The PDK used here is IHP SG13G2 with a modified .lib file: the timing, capacitance and power values were changed, while the .lef, .gds and wire RC files are unchanged. All results below are for the modified .lib, and differ from what the original PDK gives.

### src/rtl/cpu_pkg.sv
// Shared CPU datapath types: mux operating mode for the registered
// source-select multiplexers.
package cpu_pkg;

    typedef enum logic {
        MUX_SEL = 1'b0,
        MUX_RR  = 1'b1
    } mux_mode_t;

endpackage

### src/rtl/muxn_registered_rr_arbiter.sv
// Round-robin request arbiter: grants the first requesting channel found when
// scanning upward from ptr, wrapping modulo N.
module rr_arbiter #(
    parameter  int N     = 4,
    localparam int SEL_W = $clog2(N)
) (
    input  logic [N-1:0]     req,
    input  logic [SEL_W-1:0] ptr,
    output logic             grant_valid,
    output logic [SEL_W-1:0] grant_idx
);

    function automatic logic [SEL_W-1:0] wrap_idx(input logic [SEL_W-1:0] base, input int offset);
        int sum;
        sum = int'(base) + offset;
        sum = (sum >= N) ? (sum - N) : sum;
        return SEL_W'(sum);
    endfunction

    logic [SEL_W-1:0] cand_s;

    // Scan from the farthest offset down so the closest requester to ptr wins.
    always_comb begin
        grant_valid = 1'b0;
        grant_idx   = '0;
        cand_s      = '0;
        for (int k = N - 1; k >= 0; k--) begin
            cand_s      = wrap_idx(ptr, k);
            grant_idx   = req[cand_s] ? cand_s : grant_idx;
            grant_valid = grant_valid | req[cand_s];
        end
    end

endmodule

### src/rtl/muxn_registered_rr.sv
// N-channel registered multiplexer with valid/ready handshakes, selectable
// between explicit channel select and round-robin arbitration.
module muxn_registered_rr
    import cpu_pkg::*;
#(
    parameter  int WIDTH = 8,
    parameter  int N     = 4,
    localparam int SEL_W = $clog2(N)
) (
    input  logic               clk,
    input  logic               rst,
    input  logic               wr_en,
    input  logic               mode,
    input  logic [SEL_W:0]     sel,
    input  logic [N*WIDTH-1:0] in_data,
    input  logic [N-1:0]       in_valid,
    output logic [N-1:0]       in_ready,
    output logic [WIDTH-1:0]   out,
    output logic               out_valid,
    input  logic               out_ready,
    output logic [SEL_W-1:0]   out_src,
    output logic               sel_err
);

    logic               mode_rr_s;
    logic               sel_in_range_s;
    logic [SEL_W-1:0]   sel_idx_s;
    logic               rr_valid_s;
    logic [SEL_W-1:0]   rr_idx_s;
    logic               grant_valid_s;
    logic [SEL_W-1:0]   grant_idx_s;
    logic [WIDTH-1:0]   grant_data_s;
    logic [SEL_W-1:0]   ptr_next_s;
    logic               space_s;
    logic               load_s;
    logic               sel_err_s;
    logic [N-1:0]       in_ready_s;

    logic [WIDTH-1:0]   out_r;
    logic               out_valid_r;
    logic [SEL_W-1:0]   out_src_r;
    logic               sel_err_r;
    logic [SEL_W-1:0]   rr_ptr_r;

    assign mode_rr_s      = (mux_mode_t'(mode) == MUX_RR);
    assign sel_in_range_s = (sel < (SEL_W + 1)'(N));
    assign sel_idx_s      = sel[SEL_W-1:0];

    rr_arbiter #(.N(N)) u_arb (
        .req         (in_valid),
        .ptr         (rr_ptr_r),
        .grant_valid (rr_valid_s),
        .grant_idx   (rr_idx_s)
    );

    // Choose the granted channel from either the explicit select or the arbiter.
    always_comb begin
        grant_valid_s = 1'b0;
        grant_idx_s   = '0;
        if (mode_rr_s) begin
            grant_valid_s = rr_valid_s;
            grant_idx_s   = rr_idx_s;
        end else begin
            grant_valid_s = sel_in_range_s & in_valid[sel_idx_s];
            grant_idx_s   = sel_idx_s;
        end
    end

    assign space_s    = ~out_valid_r | out_ready;
    assign load_s     = wr_en & space_s & grant_valid_s;
    assign sel_err_s  = ~mode_rr_s & ~sel_in_range_s & wr_en & space_s;
    assign ptr_next_s = (grant_idx_s == SEL_W'(N - 1)) ? '0 : grant_idx_s + SEL_W'(1);

    // One-hot accept on the granted channel and the matching data word.
    always_comb begin
        in_ready_s   = '0;
        grant_data_s = '0;
        for (int i = 0; i < N; i++) begin
            in_ready_s[i] = load_s & (grant_idx_s == SEL_W'(i));
            grant_data_s  = grant_data_s
                          | (in_data[i*WIDTH +: WIDTH] & {WIDTH{grant_idx_s == SEL_W'(i)}});
        end
    end

    // Output register, error pulse and round-robin pointer.
    always_ff @(posedge clk or negedge rst) begin
        if (!rst) begin
            out_r       <= '0;
            out_valid_r <= 1'b0;
            out_src_r   <= '0;
            sel_err_r   <= 1'b0;
            rr_ptr_r    <= '0;
        end else begin
            sel_err_r <= sel_err_s;
            if (load_s) begin
                out_r       <= grant_data_s;
                out_src_r   <= grant_idx_s;
                out_valid_r <= 1'b1;
                rr_ptr_r    <= mode_rr_s ? ptr_next_s : rr_ptr_r;
            end else if (out_ready) begin
                out_valid_r <= 1'b0;
            end else begin
                out_valid_r <= out_valid_r;
            end
        end
    end

    assign in_ready  = in_ready_s;
    assign out       = out_r;
    assign out_valid = out_valid_r;
    assign out_src   = out_src_r;
    assign sel_err   = sel_err_r;

endmodule

### config.mk
export PLATFORM = ihp-sg13g2
export DESIGN_NAME = muxn_registered_rr
export DESIGN_NICKNAME = d
export VERILOG_FILES = /design/src/rtl/cpu_pkg.sv /design/src/rtl/muxn_registered_rr_arbiter.sv /design/src/rtl/muxn_registered_rr.sv
export SDC_FILE = /design/constraint.sdc
export NUM_CORES = 1
export LEC_CHECK = 0
export BUFFER_PORTS_ARGS = -buffer_cell sg13g2_buf_2
export CAP_MARGIN = 0
export CORE_AREA = 22 22 85 88
export CTS_CLUSTER_SIZE = 5
export DETAILED_ROUTE_END_ITERATION = 16
export DIE_AREA = 0 0 107 110
export HOLD_SLACK_MARGIN = 0.1
export LIB_FILES = /design/modified/sg13g2_stdcell_typ_1p20V_25C.lib
export PLACE_DENSITY = 0.76
export SYNTH_ARGS = -nofsm -noshare
export SYNTH_HDL_FRONTEND = slang
export SYNTH_HIERARCHICAL = 1
export SYNTH_SLANG_ARGS = --single-unit
### constraint.sdc
create_clock -name clk -period 3.1 [get_ports clk]
set_input_delay 0.62 -clock clk [delete_from_list [all_inputs] [get_ports clk]]
set_output_delay 0.62 -clock clk [all_outputs]
set_load 0.01 [all_outputs]
### ihp-sg13g2_excerpts/config.mk
# From ihp-sg13g2/config.mk (excerpt)
# The design's config.mk overrides what is set with ?=.
export DONT_USE_CELLS += \
sg13g2_lgcp_1 \
sg13g2_sighold \
sg13g2_slgcp_1 \
sg13g2_dfrbp_2
export MIN_ROUTING_LAYER    ?= Metal2
export MAX_ROUTING_LAYER    ?= Metal5
### ihp-sg13g2_excerpts/tech.lef
# From ihp-sg13g2/lef/sg13g2_tech.lef (excerpt)
LAYER Metal1
  TYPE ROUTING ;
  DIRECTION HORIZONTAL ;
  PITCH 0.42 ;
  WIDTH 0.16 ;
END Metal1
LAYER Metal2
  TYPE ROUTING ;
  DIRECTION VERTICAL ;
  PITCH 0.48 ;
  WIDTH 0.20 ;
END Metal2
LAYER Metal3
  TYPE ROUTING ;
  DIRECTION HORIZONTAL ;
  PITCH 0.42 ;
  WIDTH 0.20 ;
END Metal3
LAYER Metal4
  TYPE ROUTING ;
  DIRECTION VERTICAL ;
  PITCH 0.48 ;
  WIDTH 0.20 ;
END Metal4
LAYER Metal5
  TYPE ROUTING ;
  DIRECTION HORIZONTAL ;
  PITCH 0.42 ;
  WIDTH 0.20 ;
END Metal5
# From ihp-sg13g2/lef/sg13g2_stdcell.lef (excerpt)
SITE CoreSite
  CLASS CORE ;
  SIZE 0.48 BY 3.78 ;
END CoreSite
### ihp-sg13g2_excerpts/setRC.tcl
# From ihp-sg13g2/setRC.tcl (excerpt)
# Resistance in kohm and capacitance in pF, per um of wire. Final timing uses extracted values instead.
set_layer_rc -layer Metal2 -resistance 2.53519E-03 -capacitance 1.69121E-04
set_layer_rc -layer Metal3 -resistance 1.54329E-03 -capacitance 1.82832E-04
set_layer_rc -layer Metal4 -resistance 6.31424E-04 -capacitance 1.66454E-04
set_layer_rc -layer Metal5 -resistance 6.84051E-04 -capacitance 8.57431E-05
set_wire_rc -signal -resistance 2.07259E-03 -capacitance 1.73072E-04
set_wire_rc -clock -resistance 2.48603E-03 -capacitance 1.44812E-04
### ihp-sg13g2_excerpts/modified/cells.lib
/* modified .lib: these are not the original PDK's values */
/* Excerpt of the modified library that the flow read. It holds, for a selection of cell families,
   the type with the most instances after synthesis (run 1). It also covers part of the worst setup
   path after layout (run 1). Delay tables are given for some arcs of that path, cut to the rows and
   columns near its slews and loads. Of an arc's conditions, only those that set its delay on the
   path are kept. Further tables are examples, with their first few index points only. Other cells,
   attributes and tables are omitted. */
/* /design/modified/sg13g2_stdcell_typ_1p20V_25C.lib (modified) */
library (sg13g2_stdcell_typ_1p20V_25C) {
  delay_model : table_lookup;
  capacitive_load_unit (1,pf);
  leakage_power_unit : "1pW";
  time_unit : "1ns";
  voltage_unit : "1V";
  nom_voltage : 1.2;
  power_lut_template (POWER_7x7ds1) {
    variable_1 : input_transition_time;
    variable_2 : total_output_net_capacitance;
  }
  lu_table_template (TIMING_DELAY_7x7ds1) {
    variable_1 : input_net_transition;
    variable_2 : total_output_net_capacitance;
  }
  power_lut_template (passive_POWER_7x1ds1) {
    variable_1 : input_transition_time;
  }
  cell (sg13g2_a221oi_1) {
    area : 14.5152;
    cell_leakage_power : 108.921;
    pin (Y) {
      direction : "output";
      function : "!((A1*A2)+(B1*B2)+C1)";
      max_capacitance : 0.3;
      timing () {
        related_pin : "B1";
        timing_sense : negative_unate;
        timing_type : combinational;
        when : "(A1 * !A2 * B2 * !C1)";
        cell_fall (TIMING_DELAY_7x7ds1) {
          index_1 ("0.0186, 0.0966");
          index_2 ("0.001, 0.0234, 0.039");
          values ( \
            "0.0502686, 0.154597, 0.225475", \
            "0.0849587, 0.201154, 0.272518" \
          );
        }
      }
      internal_power () {
        related_pin : "C1";
        rise_power (POWER_7x7ds1) {
          index_1 ("0.0186, 0.0966");
          index_2 ("0.001, 0.0234");
          values ( \
            "0.00318702, 0.00345423", \
            "0.00306449, 0.00324986" \
          );
        }
      }
    }
    pin (A1) {
      direction : "input";
      capacitance : 0.00299622;
    }
    pin (A2) {
      direction : "input";
      capacitance : 0.00303249;
    }
    pin (B1) {
      direction : "input";
      capacitance : 0.00295378;
    }
    pin (B2) {
      direction : "input";
      capacitance : 0.0030508;
    }
    pin (C1) {
      direction : "input";
      capacitance : 0.00288446;
    }
  }
  cell (sg13g2_and2_1) {
    area : 9.072;
    cell_leakage_power : 137.61;
    pin (X) {
      direction : "output";
      function : "(A*B)";
      max_capacitance : 0.3;
      timing () {
        related_pin : "A";
        timing_sense : positive_unate;
        timing_type : combinational;
        cell_rise (TIMING_DELAY_7x7ds1) {
          index_1 ("0.0186, 0.0966, 0.174");
          index_2 ("0.001, 0.0234, 0.039");
          values ( \
            "0.0543639, 0.110767, 0.146604", \
            "0.0807595, 0.137961, 0.173735", \
            "0.098081, 0.15596, 0.191919" \
          );
        }
      }
    }
    pin (A) {
      direction : "input";
      capacitance : 0.00289852;
    }
    pin (B) {
      direction : "input";
      capacitance : 0.00289118;
    }
  }
  cell (sg13g2_buf_2) {
    area : 9.072;
    pin (X) {
      direction : "output";
      function : "A";
      max_capacitance : 0.6;
      timing () {
        related_pin : "A";
        timing_sense : positive_unate;
        timing_type : combinational;
        cell_rise (TIMING_DELAY_7x7ds1) {
          index_1 ("0.0966, 0.174, 0.3294");
          index_2 ("0.001, 0.0468, 0.078");
          values ( \
            "0.0878979, 0.15484, 0.195934", \
            "0.110669, 0.179003, 0.22016", \
            "0.143624, 0.215934, 0.256421" \
          );
        }
      }
    }
    pin (A) {
      direction : "input";
      capacitance : 0.00293357;
    }
  }
  cell (sg13g2_buf_8) {
    area : 23.5872;
    cell_leakage_power : 477.956;
    pin (X) {
      direction : "output";
      function : "A";
      max_capacitance : 2.4;
    }
    pin (A) {
      direction : "input";
      capacitance : 0.00959367;
    }
  }
  cell (sg13g2_dfrbpq_1) {
    area : 48.9888;
    cell_leakage_power : 444.149;
    pin (Q) {
      direction : "output";
      function : "IQ";
      max_capacitance : 0.3;
      timing () {
        related_pin : "CLK";
        timing_sense : non_unate;
        timing_type : rising_edge;
        cell_rise (TIMING_DELAY_7x7ds1) {
          index_1 ("0.0186, 0.0966");
          index_2 ("0.001, 0.0234, 0.039");
          values ( \
            "0.12505, 0.177245, 0.211898", \
            "0.155106, 0.207762, 0.242507" \
          );
        }
      }
    }
    pin (CLK) {
      direction : "input";
      capacitance : 0.00279738;
      internal_power () {
        rise_power (passive_POWER_7x1ds1) {
          index_1 ("0.0186, 0.0966, 0.174");
          values ( \
            "0.00927931, 0.00895482, 0.008977" \
          );
        }
      }
    }
    pin (D) {
      direction : "input";
      capacitance : 0.00143382;
    }
    pin (RESET_B) {
      direction : "input";
      capacitance : 0.00513753;
    }
    ff (IQ,IQN) {
      clear : "RESET_B'";
      clocked_on : "CLK";
      next_state : "D";
    }
  }
  cell (sg13g2_inv_2) {
    area : 7.2576;
    cell_leakage_power : 81.8714;
    pin (Y) {
      direction : "output";
      function : "!(A)";
      max_capacitance : 0.6;
      timing () {
        related_pin : "A";
        timing_sense : negative_unate;
        timing_type : combinational;
        cell_rise (TIMING_DELAY_7x7ds1) {
          index_1 ("0.0186, 0.0966");
          index_2 ("0.001, 0.0468, 0.078");
          values ( \
            "0.0159148, 0.0750289, 0.113519", \
            "0.0299605, 0.112777, 0.15281" \
          );
        }
      }
    }
    pin (A) {
      direction : "input";
      capacitance : 0.00510739;
    }
  }
  cell (sg13g2_mux2_1) {
    area : 18.144;
    cell_leakage_power : 189.681;
    pin (X) {
      direction : "output";
      function : "(!S*A0)+(S*A1)";
      max_capacitance : 0.3;
      timing () {
        related_pin : "A0";
        timing_sense : positive_unate;
        timing_type : combinational;
        cell_rise (TIMING_DELAY_7x7ds1) {
          index_1 ("0.0186, 0.0966");
          index_2 ("0.001, 0.0234");
          values ( \
            "0.0629876, 0.119291", \
            "0.0913016, 0.14787" \
          );
        }
      }
      internal_power () {
        related_pin : "S";
        rise_power (POWER_7x7ds1) {
          index_1 ("0.0186, 0.0966, 0.174");
          index_2 ("0.001, 0.0234");
          values ( \
            "0.00771525, 0.00803876", \
            "0.00763762, 0.00794472", \
            "0.0076111, 0.00785802" \
          );
        }
      }
    }
    pin (A0) {
      direction : "input";
      capacitance : 0.0030308;
    }
    pin (A1) {
      direction : "input";
      capacitance : 0.00314422;
    }
    pin (S) {
      direction : "input";
      capacitance : 0.00550484;
    }
  }
  cell (sg13g2_nand2_1) {
    area : 7.2576;
    cell_leakage_power : 44.6851;
    pin (Y) {
      direction : "output";
      function : "!(A*B)";
      max_capacitance : 0.3;
      timing () {
        related_pin : "B";
        timing_sense : negative_unate;
        timing_type : combinational;
        cell_rise (TIMING_DELAY_7x7ds1) {
          index_1 ("0.0186, 0.0966");
          index_2 ("0.001, 0.0234, 0.039");
          values ( \
            "0.0402482, 0.13716, 0.202975", \
            "0.0793996, 0.202879, 0.27058" \
          );
        }
      }
    }
    pin (A) {
      direction : "input";
      capacitance : 0.00259734;
    }
    pin (B) {
      direction : "input";
      capacitance : 0.00268031;
    }
  }
  cell (sg13g2_nor3_1) {
    area : 9.072;
    cell_leakage_power : 83.674;
    pin (Y) {
      direction : "output";
      function : "!(A+B+C)";
      max_capacitance : 0.3;
      timing () {
        related_pin : "B";
        timing_sense : negative_unate;
        timing_type : combinational;
        cell_rise (TIMING_DELAY_7x7ds1) {
          index_1 ("0.174, 0.3294");
          index_2 ("0.001, 0.0234, 0.039");
          values ( \
            "0.0921869, 0.266609, 0.379124", \
            "0.109422, 0.307685, 0.422964" \
          );
        }
      }
    }
    pin (A) {
      direction : "input";
      capacitance : 0.00289054;
    }
    pin (B) {
      direction : "input";
      capacitance : 0.00290137;
    }
    pin (C) {
      direction : "input";
      capacitance : 0.00278281;
    }
  }
  cell (sg13g2_o21ai_1) {
    area : 9.072;
    cell_leakage_power : 86.1152;
    pin (Y) {
      direction : "output";
      function : "!((A1+A2)*B1)";
      max_capacitance : 0.3;
      timing () {
        related_pin : "B1";
        timing_sense : negative_unate;
        timing_type : combinational;
        when : "(!A1 * A2)";
        cell_rise (TIMING_DELAY_7x7ds1) {
          index_1 ("0.0966, 0.174");
          index_2 ("0.001, 0.0234, 0.039");
          values ( \
            "0.0389938, 0.11486, 0.156531", \
            "0.0487596, 0.143091, 0.188176" \
          );
        }
      }
    }
    pin (A1) {
      direction : "input";
      capacitance : 0.0030344;
    }
    pin (A2) {
      direction : "input";
      capacitance : 0.00300654;
    }
    pin (B1) {
      direction : "input";
      capacitance : 0.00288867;
    }
  }
  cell (sg13g2_or4_1) {
    area : 14.5152;
    cell_leakage_power : 142.725;
    pin (X) {
      direction : "output";
      function : "(A+B+C+D)";
      max_capacitance : 0.3;
      timing () {
        related_pin : "A";
        timing_sense : positive_unate;
        timing_type : combinational;
        cell_rise (TIMING_DELAY_7x7ds1) {
          index_1 ("0.0186, 0.0966");
          index_2 ("0.001, 0.0234, 0.039");
          values ( \
            "0.10065, 0.204415, 0.27025", \
            "0.164839, 0.268376, 0.334234" \
          );
        }
      }
    }
    pin (A) {
      direction : "input";
      capacitance : 0.00214792;
    }
    pin (B) {
      direction : "input";
      capacitance : 0.00207263;
    }
    pin (C) {
      direction : "input";
      capacitance : 0.00204544;
    }
    pin (D) {
      direction : "input";
      capacitance : 0.0019773;
    }
  }
  cell (sg13g2_xnor2_1) {
    area : 14.5152;
    cell_leakage_power : 206.453;
    pin (Y) {
      direction : "output";
      function : "!(A^B)";
      max_capacitance : 0.3;
      timing () {
        related_pin : "A";
        timing_sense : non_unate;
        timing_type : combinational;
        cell_rise (TIMING_DELAY_7x7ds1) {
          index_1 ("0.0186, 0.0966, 0.174");
          index_2 ("0.001, 0.0234, 0.039");
          values ( \
            "0.0652753, 0.223698, 0.331616", \
            "0.0983254, 0.2623, 0.370655", \
            "0.118857, 0.29564, 0.404932" \
          );
        }
      }
    }
    pin (A) {
      direction : "input";
      capacitance : 0.00489096;
    }
    pin (B) {
      direction : "input";
      capacitance : 0.00442683;
    }
  }
}
(results with the modified .lib)
### Cells and area after synthesis (run 1), for the excerpt's cell types

Cells by type:

| cell type | count | area (um^2) |
|---|---|---|
| dfrbpq_1 | 14 | 685.8 |
| mux2_1 | 11 | 199.6 |
| nand2_1 | 5 | 36.3 |
| nor3_1 | 4 | 36.3 |
| o21ai_1 | 4 | 36.3 |
| a221oi_1 | 3 | 43.5 |
| and2_1 | 2 | 18.1 |
| buf_8 | 1 | 23.6 |
| or4_1 | 1 | 14.5 |
| xnor2_1 | 1 | 14.5 |
| buf_2 | 1 | 9.1 |
| inv_2 | 1 | 7.3 |
| types not in the excerpt (15) | 28 | 528.0 |
| total | 76 | 1652.9 |

### Cell delays on the worst setup path of the routed design (run 1)

With extracted wires. A load is pins plus wire; the timer also models wire resistance, so a delay can differ from the table's value at that load.

| launch | value |
|---|---|
| path kind | input -> output |
| arrival at the input port | 0.6200 ns |

Arcs:

| cell type | arc | edges | wire delay to the input (ns) | input transition (ns) | load (pF) | cell delay (ns) |
|---|---|---|---|---|---|---|
| buf_2 | A to X | fall to fall | 0.0000 | 0.0001 | 0.0254 | 0.0798 |
| nand3b_1 | A_N to Y | fall to fall | 0.0002 | 0.0471 | 0.0036 | 0.1576 |
| o21ai_1 | B1 to Y | fall to rise | 0.0000 | 0.0989 | 0.0047 | 0.0520 |
| a221oi_1 | B1 to Y | rise to fall | 0.0001 | 0.0692 | 0.0033 | 0.0843 |
| nand2_1 | B to Y | fall to rise | 0.0000 | 0.0796 | 0.0110 | 0.1232 |
| nand2_2 | A to Y | rise to fall | 0.0001 | 0.0993 | 0.0477 | 0.2628 |
| nor3_1 | B to Y | fall to rise | 0.0001 | 0.2326 | 0.0063 | 0.1420 |
| buf_2 | A to X | rise to rise | 0.0001 | 0.1111 | 0.0166 | 0.1149 |

| at the end point | value |
|---|---|
| data arrival time | 1.6375 ns |
| data required time | 2.4800 ns |
| setup slack | 0.8425 ns |

(results with the modified .lib)
==> flow_summary.ini, run 1 <==
[cells_and_area]
layout_commonest_cell = buf_2
fin_cells = 139
seq_area_um2 = 685.8
num-fill-cells = 229
layout_common_cells = 62 x buf_2, 14 x dfrbpq_1, 11 x mux2_1, 8 x mux4_1, 5 x nand2_1
final_nets = 185
drive_gt1_share_pct = 48.92
multi_input_area_um2 = 907.2
num_antenna_cells = 0
areaGrowthSynthToFinish_pct = 32.93

[placed_design]
place_inst = 136
place_congestion = 0.5448
port_buffers = 59
dp_slack_ns = 0.8511
hpwlAfterDp_mm = 3.937

[global_route]
grt_pass1_wl_mm = 6.631
grt_use_total_pct = 5.283
grt.overflow.total = 0
antenna_found_initial = 0
grt_pass1_vias = 894
grt_max_degree = 9

[cts]
clock_sinks = 14
cts-root-buf = buf_2
cts_made_buffers = 3
htreeDepth = 1
clkTransAtPathRegs_ns = 0.07
ctsHoldBuffers = 0
cts_buffer_depth = 2
cts_resized = 0
insertion_delay_ns = 0.16
cts_setup_buffers = 0
cts_tree = done

[die]
dieArea_um2 = 11770
start_util_pct = 40.91
tap_cells = 0
num_io_pins = 60
rows = 17
fp.dieH_um = 110
die_w_um = 107
coreArea_um2 = 4041

[drt]
ant_nets = 0
vias = 844
dr.first_iter.drc_count = 67
dr.pass1.iters = 4
viasPerCell = 6.072
routed_wl_mm = 4.512
wire_per_inst_um = 32.46
drc = 0

[min_path]
min_path_cells = 1
worstHoldPathType = flip-flop to flip-flop

[pwr]
p_per_area_nw_per_um2 = 239.3
p_sw_share_pct = 26.69
p_comb_share_pct = 34.9
ir_drop_mv = 0.6143
power.switching_mw = 0.1403
pwr-share-seq_pct = 55.4
p_int_mw = 0.3853
p_leak_nw = 123.9
clkPwrFrac_pct = 9.7

[run_status]
status = completed

[setup_path]
reg2regPathDepth = 8
cp-end-kind = output port
crit_path_start_kind = primary input
cp_data_arrival_time_ns = 1.64
crit_fanout = 7
required_ns = 2.48
path_class = primary input to output port

[synth]
synth-compound-area-share_pct = 7.901
synthMuxAreaShare_pct = 32.93
yosys_warnings = 4
synth_ff_type = dfrbpq_1
seq_area_frac_synth_pct = 41.49
avgSynthCellArea_um2 = 21.75
synth-xor-area-share_pct = 0.8782
yosys_register_bits = 14
synth_area_um2 = 1653
synth_comb_area_leader = multiplexers
synthSimpleGateAreaFrac_pct = 13.17
postSynthCellCount = 76
ys_types = 27
synth_fp_nets = 120

[sta]
period_needed_ns = 2.258
clock-skew-final_ns = 0.002811
fmax_mhz = 443.0
worst_pin_slew_ns = 0.2776
drv_fanout = 0
slew-limit-headroom_pct = 88.93
setup_ws_ns = 0.8425
rsz0062_at_grt = false
setup_viol = 0
hold_violations = 0
period_share_pct = 72.82
finalSetupTns_ns = 0
slew_viol_final = 0

[run]
cap_violations = 0
==> stage by stage <==
step	utilization (%)	hold WS (ns)	area, um^2	total power [mW]
floorplan	-	0.2573	1653	0.4044
global placement	53.70	0.2453	2170	0.4750
detailed placement	53.70	0.2472	2170	0.4808
CTS	54.38	0.2622	2197	0.5308
global route	54.38	0.2732	2197	0.5559
finish	54.38	0.2597	2197	0.5257
==> sequential cells by signal (all words and copies together) (netlist names) <==
register	count
rr_ptr_r	2
out_src	2
sel_err	1
out_valid	1
out	8
==> layer usage <==
| metal | global-route usage, % | routed length, um | vias to the layer above |
|---|---|---|---|
| Metal1 | - | - | 438 |
| Metal2 | 14.05 | 2481 | 398 |
| Metal3 | 7.771 | 1982 | 8 |
| Metal4 | 0 | 48 | 0 |
| Metal5 | 0 | 0 | - |
==> cells in the mapped netlist (2+ instances only) <==
cell	count	area (um^2)
a21oi_1	3	27.22
a221oi_1	3	43.55
and2_1	2	18.14
dfrbpq_1	14	685.8
mux2_1	11	199.6
mux2_2	2	39.92
mux4_1	8	304.8
nand2_1	5	36.29
nand2b_1	3	27.22
nor2_1	2	14.52
nor3_1	4	36.29
o21ai_1	4	36.29
==> cell families (layout without fill, tap and decap cells) <==
kind of cell | count (synthesis) | count (layout)
AOI/OAI and AO/OA | 12 | 12
xor gates and xnor gates | 1 | 1
buffers and inverters | 5 | 68
DFF | 14 | 14
muxes | 21 | 21
and+or+nand+nor | 23 | 23
==> layout make-up <==
| type | count | share of cell area, % |
|---|---|---|
| clock buffer | 3 | 1.239 |
| inverter | 2 | 0.5780 |
| multi-input combinational | 57 | 41.29 |
| sequential | 14 | 31.21 |
| timing repair buffer | 63 | 25.68 |
==> final timing paths <==
check,from,to,slack [ns]
worst max register to register,rr_ptr_r[1],out[5],1.46
min in group asynchronous,rst,out[4],0.62
max in group asynchronous,rst,out[7],2.08
worst min-delay path,out[2],out[2],0.26
worst min register to register,out[2],out[2],0.26
worst max-delay path,in_valid[3],in_ready[0],0.84
==> worst max-delay path, stage by stage <==
cell,delay (ns)
buf_2,0.08
nand3b_1,0.16
o21ai_1,0.05
a221oi_1,0.08
nand2_1,0.12
nand2_2,0.26
nor3_1,0.14
buf_2,0.11
==> power groups by stage <==
stage / clock (mW) / combinational (mW) / sequential, mW
floorplan: 0 / 0.105 / 0.300
global placement: 0 / 0.182 / 0.293
detailed placement: 0 / 0.186 / 0.295
CTS: 0.0525 / 0.187 / 0.292
global route: 0.0590 / 0.201 / 0.296
finish: 0.0509 / 0.184 / 0.291
No activity file was read; power rests on OpenSTA's default activity.
==> run 2: changes to the inputs <==
==> constraint.sdc (replaced) <==
create_clock -name clk -period 2.1 [get_ports clk]
set_input_delay 0.42 -clock clk [delete_from_list [all_inputs] [get_ports clk]]
set_output_delay 0.42 -clock clk [all_outputs]
set_load 0.01 [all_outputs]
(results with the modified .lib)
==> run 2 against run 1 <==
Against the previous run:
- sequential power rose by 48%
- final cell count grew 0.72%
- critical endpoint is now in_ready[2]
- setup slack got worse by 0.60 ns
==> flow_summary.ini, run 2 (same netlist as run 1, synthesis figures left out) <==
[run_status]
status = completed

[pwr]
p_leak_nw = 122.9
ir_drop_mv = 2.807
p_per_area_nw_per_um2 = 352.1
power_mw = 0.7775

[cts]
ctsHoldBuffers = 0
cts_setup_buffers = 0
htreeDepth = 1
cts_made_buffers = 3
clock_sinks = 14
cts_buffer_depth = 2
cts_tree = done
insertion_delay_ns = 0.16
cts-root-buf = buf_2
clkTransAtPathRegs_ns = 0.06
cts_resized = 0

[sta]
finalSetupTns_ns = 0
setup_viol = 0
drv_fanout = 0
worst_pin_slew_ns = 0.3433
slew_viol_final = 0
period_share_pct = 88.27
rsz0062_at_grt = false
clock-skew-final_ns = 0.006298
hold_violations = 0
fmax_mhz = 539.5
period_needed_ns = 1.854
slew-limit-headroom_pct = 86.31

[setup_path]
crit_path_start_kind = primary input
rr_endpoint = out[7]
reg2regPathDepth = 9
cpMaxStageDelayCell = a221oi_1
path_class = primary input to output port
crit_path_max_incr_delay_ns = 0.25
crit_fanout = 7
cp_data_arrival_time_ns = 1.43
crit_chain = buf_2 -> nand3b_1 -> o21ai_1 -> a221oi_1 -> nand2_1 -> a221oi_1 -> and2_1 -> buf_2
cp-end-kind = output port
r2r-start = rr_ptr_r[1]
ff2ff_setup_slack_ns = 0.63
required_ns = 1.68

[global_route]
grt_use_total_pct = 5.095
grt_pass1_vias = 891
grt_max_degree = 9
antenna_found_initial = 0
grt.overflow.total = 0
grt_pass1_wl_mm = 6.350

[die]
die_w_um = 107
start_util_pct = 40.91
tap_cells = 0
fp.dieH_um = 110
dieArea_um2 = 11770
coreArea_um2 = 4041
num_io_pins = 60
rows = 17

[cells_and_area]
seq_area_um2 = 685.8
layout_common_cells = 64 x buf_2, 14 x dfrbpq_1, 11 x mux2_1, 8 x mux4_1, 5 x nand2_1
num_antenna_cells = 0
largest_reg_flops = 8
num-fill-cells = 230
multi_input_area_um2 = 907.2
drive_gt1_share_pct = 50.00
final_nets = 186
layout_commonest_cell = buf_2
areaGrowthSynthToFinish_pct = 33.59

[min_path]
min_path_cells = 1
hp-start = out[0]
hold_end = out[0]
worstHoldPathType = flip-flop to flip-flop

[drt]
routed_wl_mm = 4.396
wl_metal3_mm = 1.950
viasPerCell = 5.957
wirelength_metal2_mm = 2.403
wire_per_inst_um = 31.40
dr_wl_metal4_um = 41
dr.pass1.iters = 4
ant_nets = 0
vias = 834
dr.first_iter.drc_count = 34
drc = 0

[placed_design]
port_buffers = 59
hpwlAfterDp_mm = 3.848
place_congestion = 0.5471

[run]
cap_violations = 0
-- run 2: changes by cell type in the layout (fill, tap and decap cells not counted), sizes merged --
cell,change
buf,+1
-- run 2: metrics by stage --
step	worst slack (ns)	util, %	cells	area (um^2)	hold WS (ns)
final	0.2464	54.65	140	2208	0.2608
after global routing	0.1430	54.65	140	2208	0.2674
after CTS	0.2532	54.65	140	2208	0.2618
after detailed placement	0.2545	53.97	137	2181	0.2470
after global placement	0.2904	53.97	137	2181	0.2462
after floorplan	0.5048	-	76	1653	0.2573
-- run 2: worst max-delay path by stage --
stage / startpoint / endpoint / cells past startpoint
after floorplan: in_valid[3] / in_ready[0] / 7
after global placement: in_valid[3] / in_ready[1] / 8
after detailed placement: in_valid[3] / in_ready[1] / 8
after CTS: in_valid[3] / in_ready[1] / 8
after global routing: in_valid[3] / in_ready[1] / 8
final: in_valid[3] / in_ready[2] / 8
-- run 2: area by class of cell --
class                      instances  area share, %
sequential                        14          31.06
multi-input combinational         57          41.08
timing repair buffer              64          26.05
inverter                           2         0.5752
clock buffer                       3          1.233
-- run 2: per-layer routing --
layer	vias to the layer above	track usage, %	share of wire [%]
Metal1	441	-	-
Metal2	383	13.52	55
Metal3	10	7.516	44
Metal4	0	0	0.93
Metal5	-	0	0
-- run 2: critical path: cells and delay by family --
family / cells / cell delay (ns)
AO/OA/AOI/OAI: 3 / 0.45
buffers and inverters: 2 / 0.16
AND/OR/NAND/NOR: 3 / 0.41
-- run 2: power by group --
| group | internal, mW | switching [mW] | total [mW] |
|---|---|---|---|
| Combinational | 0.152 | 0.122 | 0.274 |
| Clock | 0.0244 | 0.0487 | 0.0732 |
| Sequential | 0.394 | 0.0366 | 0.430 |
| Total | 0.570 | 0.207 | 0.778 |
==> run 3: changes to the inputs <==
--- a/config.mk
+++ b/config.mk
@@ -11,6 +11,7 @@
 export CTS_CLUSTER_SIZE = 5
 export DETAILED_ROUTE_END_ITERATION = 16
 export DIE_AREA = 0 0 107 110
+export GPL_TIMING_DRIVEN = 0
 export HOLD_SLACK_MARGIN = 0.1
 export LIB_FILES = /design/modified/sg13g2_stdcell_typ_1p20V_25C.lib
 export PLACE_DENSITY = 0.76
(results with the modified .lib)
==> run 3 against run 2 <==
Against the previous run:
- die area did not move
- final cell count rose by 2.1%
- utilization rose by 1.1 points
- global-route usage rose by 0.063 points
- via count rose by 1.8%
- critical endpoint is now in_ready[0]
- largest cell class unchanged
==> flow_summary.ini, run 3 (same netlist as run 1, synthesis figures left out) <==
[min_path]
worstHoldPathType = flip-flop to flip-flop
hp-start = out[3]
min_path_cells = 1
hold_end = out[3]

[sta]
slew-limit-headroom_pct = 88.07
drv_fanout = 0
period_share_pct = 95.25
period_needed_ns = 2.000
hold_violations = 0
worst_pin_slew_ns = 0.2992
finalSetupTns_ns = 0
clock-skew-final_ns = 0.003690
setup_viol = 0
slew_viol_final = 0
rsz0062_at_grt = false
fmax_mhz = 499.9

[global_route]
grt_use_total_pct = 5.158
grt.overflow.total = 0
grt_pass1_wl_mm = 6.487
grt_pass1_vias = 880
antenna_found_initial = 0
grt_max_degree = 9

[cts]
cts-root-buf = buf_2
clkTransAtPathRegs_ns = 0.07
cts_made_buffers = 3
insertion_delay_ns = 0.16
htreeDepth = 1
cts_tree = done
cts_buffer_depth = 2
clock_sinks = 14

[setup_path]
required_ns = 1.68
ff2ff_setup_slack_ns = 0.55
reg2regPathDepth = 9
cp-end-kind = output port
r2r-start = rr_ptr_r[1]
rr_endpoint = out[6]
crit_fanout = 8
crit_path_start_kind = primary input
path_class = primary input to output port
cp_data_arrival_time_ns = 1.58

[pwr]
p_int_mw = 0.5769
power.switching_mw = 0.2145
p_per_area_nw_per_um2 = 351.2
p_comb_share_pct = 36.0
p_sw_share_pct = 27.10
p_leak_nw = 120.0
pwr-share-seq_pct = 54.5
ir_drop_mv = 1.288
clkPwrFrac_pct = 9.5

[drt]
vias = 849
routed_wl_mm = 4.565
dr.pass1.iters = 4
viasPerCell = 5.937
ant_nets = 0
drc = 0
dr.first_iter.drc_count = 38
wire_per_inst_um = 31.92

[die]
dieArea_um2 = 11770
num_io_pins = 60
coreArea_um2 = 4041
start_util_pct = 40.91
rows = 17
die_w_um = 107
fp.dieH_um = 110
tap_cells = 0

[cells_and_area]
fin_cells = 143
final_util_pct = 55.77
layout_common_cells = 64 x buf_2, 14 x dfrbpq_1, 11 x mux2_1, 8 x mux4_1, 5 x nand2_1
areaGrowthSynthToFinish_pct = 36.33
largest_reg_flops = 8
drive_gt1_share_pct = 50.35
num_antenna_cells = 0
final_nets = 189
num-fill-cells = 231
layout_commonest_cell = buf_2

[placed_design]
place_congestion = 0.5530
port_buffers = 59
place_inst = 139
hpwlAfterDp_mm = 3.976

[run]
cap_violations = 0

[run_status]
status = completed
run 3: worst max path at each step:
stage / to / slack [ns] / from
2_1_floorplan: in_ready[0] / 0.50 / in_valid[3]
4_1_cts: in_ready[0] / 0.06 / in_valid[3]
3_3_place_gp: in_ready[1] / 0.24 / in_valid[3]
6_report: in_ready[0] / 0.1 / in_valid[3]
5_1_grt: in_ready[0] / 0.06 / in_valid[3]
3_5_place_dp: in_ready[0] / -0.05 / in_valid[3]
run 3: power groups by stage:
stage               Combinational [mW]  Sequential (mW)  Clock [mW]
global route                     0.306            0.438      0.0839
CTS                              0.287            0.432      0.0771
finish                           0.285            0.431      0.0751
detailed placement               0.286            0.438           0
floorplan                        0.154            0.443           0
global placement                 0.275            0.431           0
run 3: worst max-delay path, stage by stage:
cell and delay (ns):
buf_2 0.08, nand3b_1 0.12, o21ai_1 0.05, a221oi_1 0.17, nand2_1 0.19, nand2_2 0.13, buf_8 0.10, buf_2 0.16
nor3_1 0.07, buf_2 0.09
run 3: per-layer routing:
metal	wire length, um	global-route usage [%]
Metal5	0	0
Metal3	1980	7.643
Metal2	2556	13.64
Metal4	28	0
run 3: final cells by class:
cell class	count	area (um^2)	area share, %
multi-input combinational	57	907.2	40.26
sequential	14	685.8	30.43
timing repair buffer	64	573.4	25.44
buffer	3	47.17	2.093
clock buffer	3	27.22	1.208
inverter	2	12.70	0.5636
run 3: what timing repair did:
item / in CTS / in global routing
endpoints found under the hold margin: 0 / 0
setup endpoints to repair: 2 / 2
pin swaps: 0 / 1
gates resized for setup: 1 / 0
hold buffers: 0 / 0
setup buffers: 0 / 1
run 3: per-stage QoR:
stage               worst slack, ns  area (um^2)  hold slack [ns]  power [mW]
global route                0.05756         2253           0.2705      0.8276
floorplan                    0.5048         1653           0.2573      0.5969
CTS                         0.05847         2246           0.2649      0.7964
finish                      0.09971         2253           0.2630      0.7915
detailed placement         -0.05142         2217           0.2475      0.7233
global placement             0.2417         2188           0.2455      0.7066
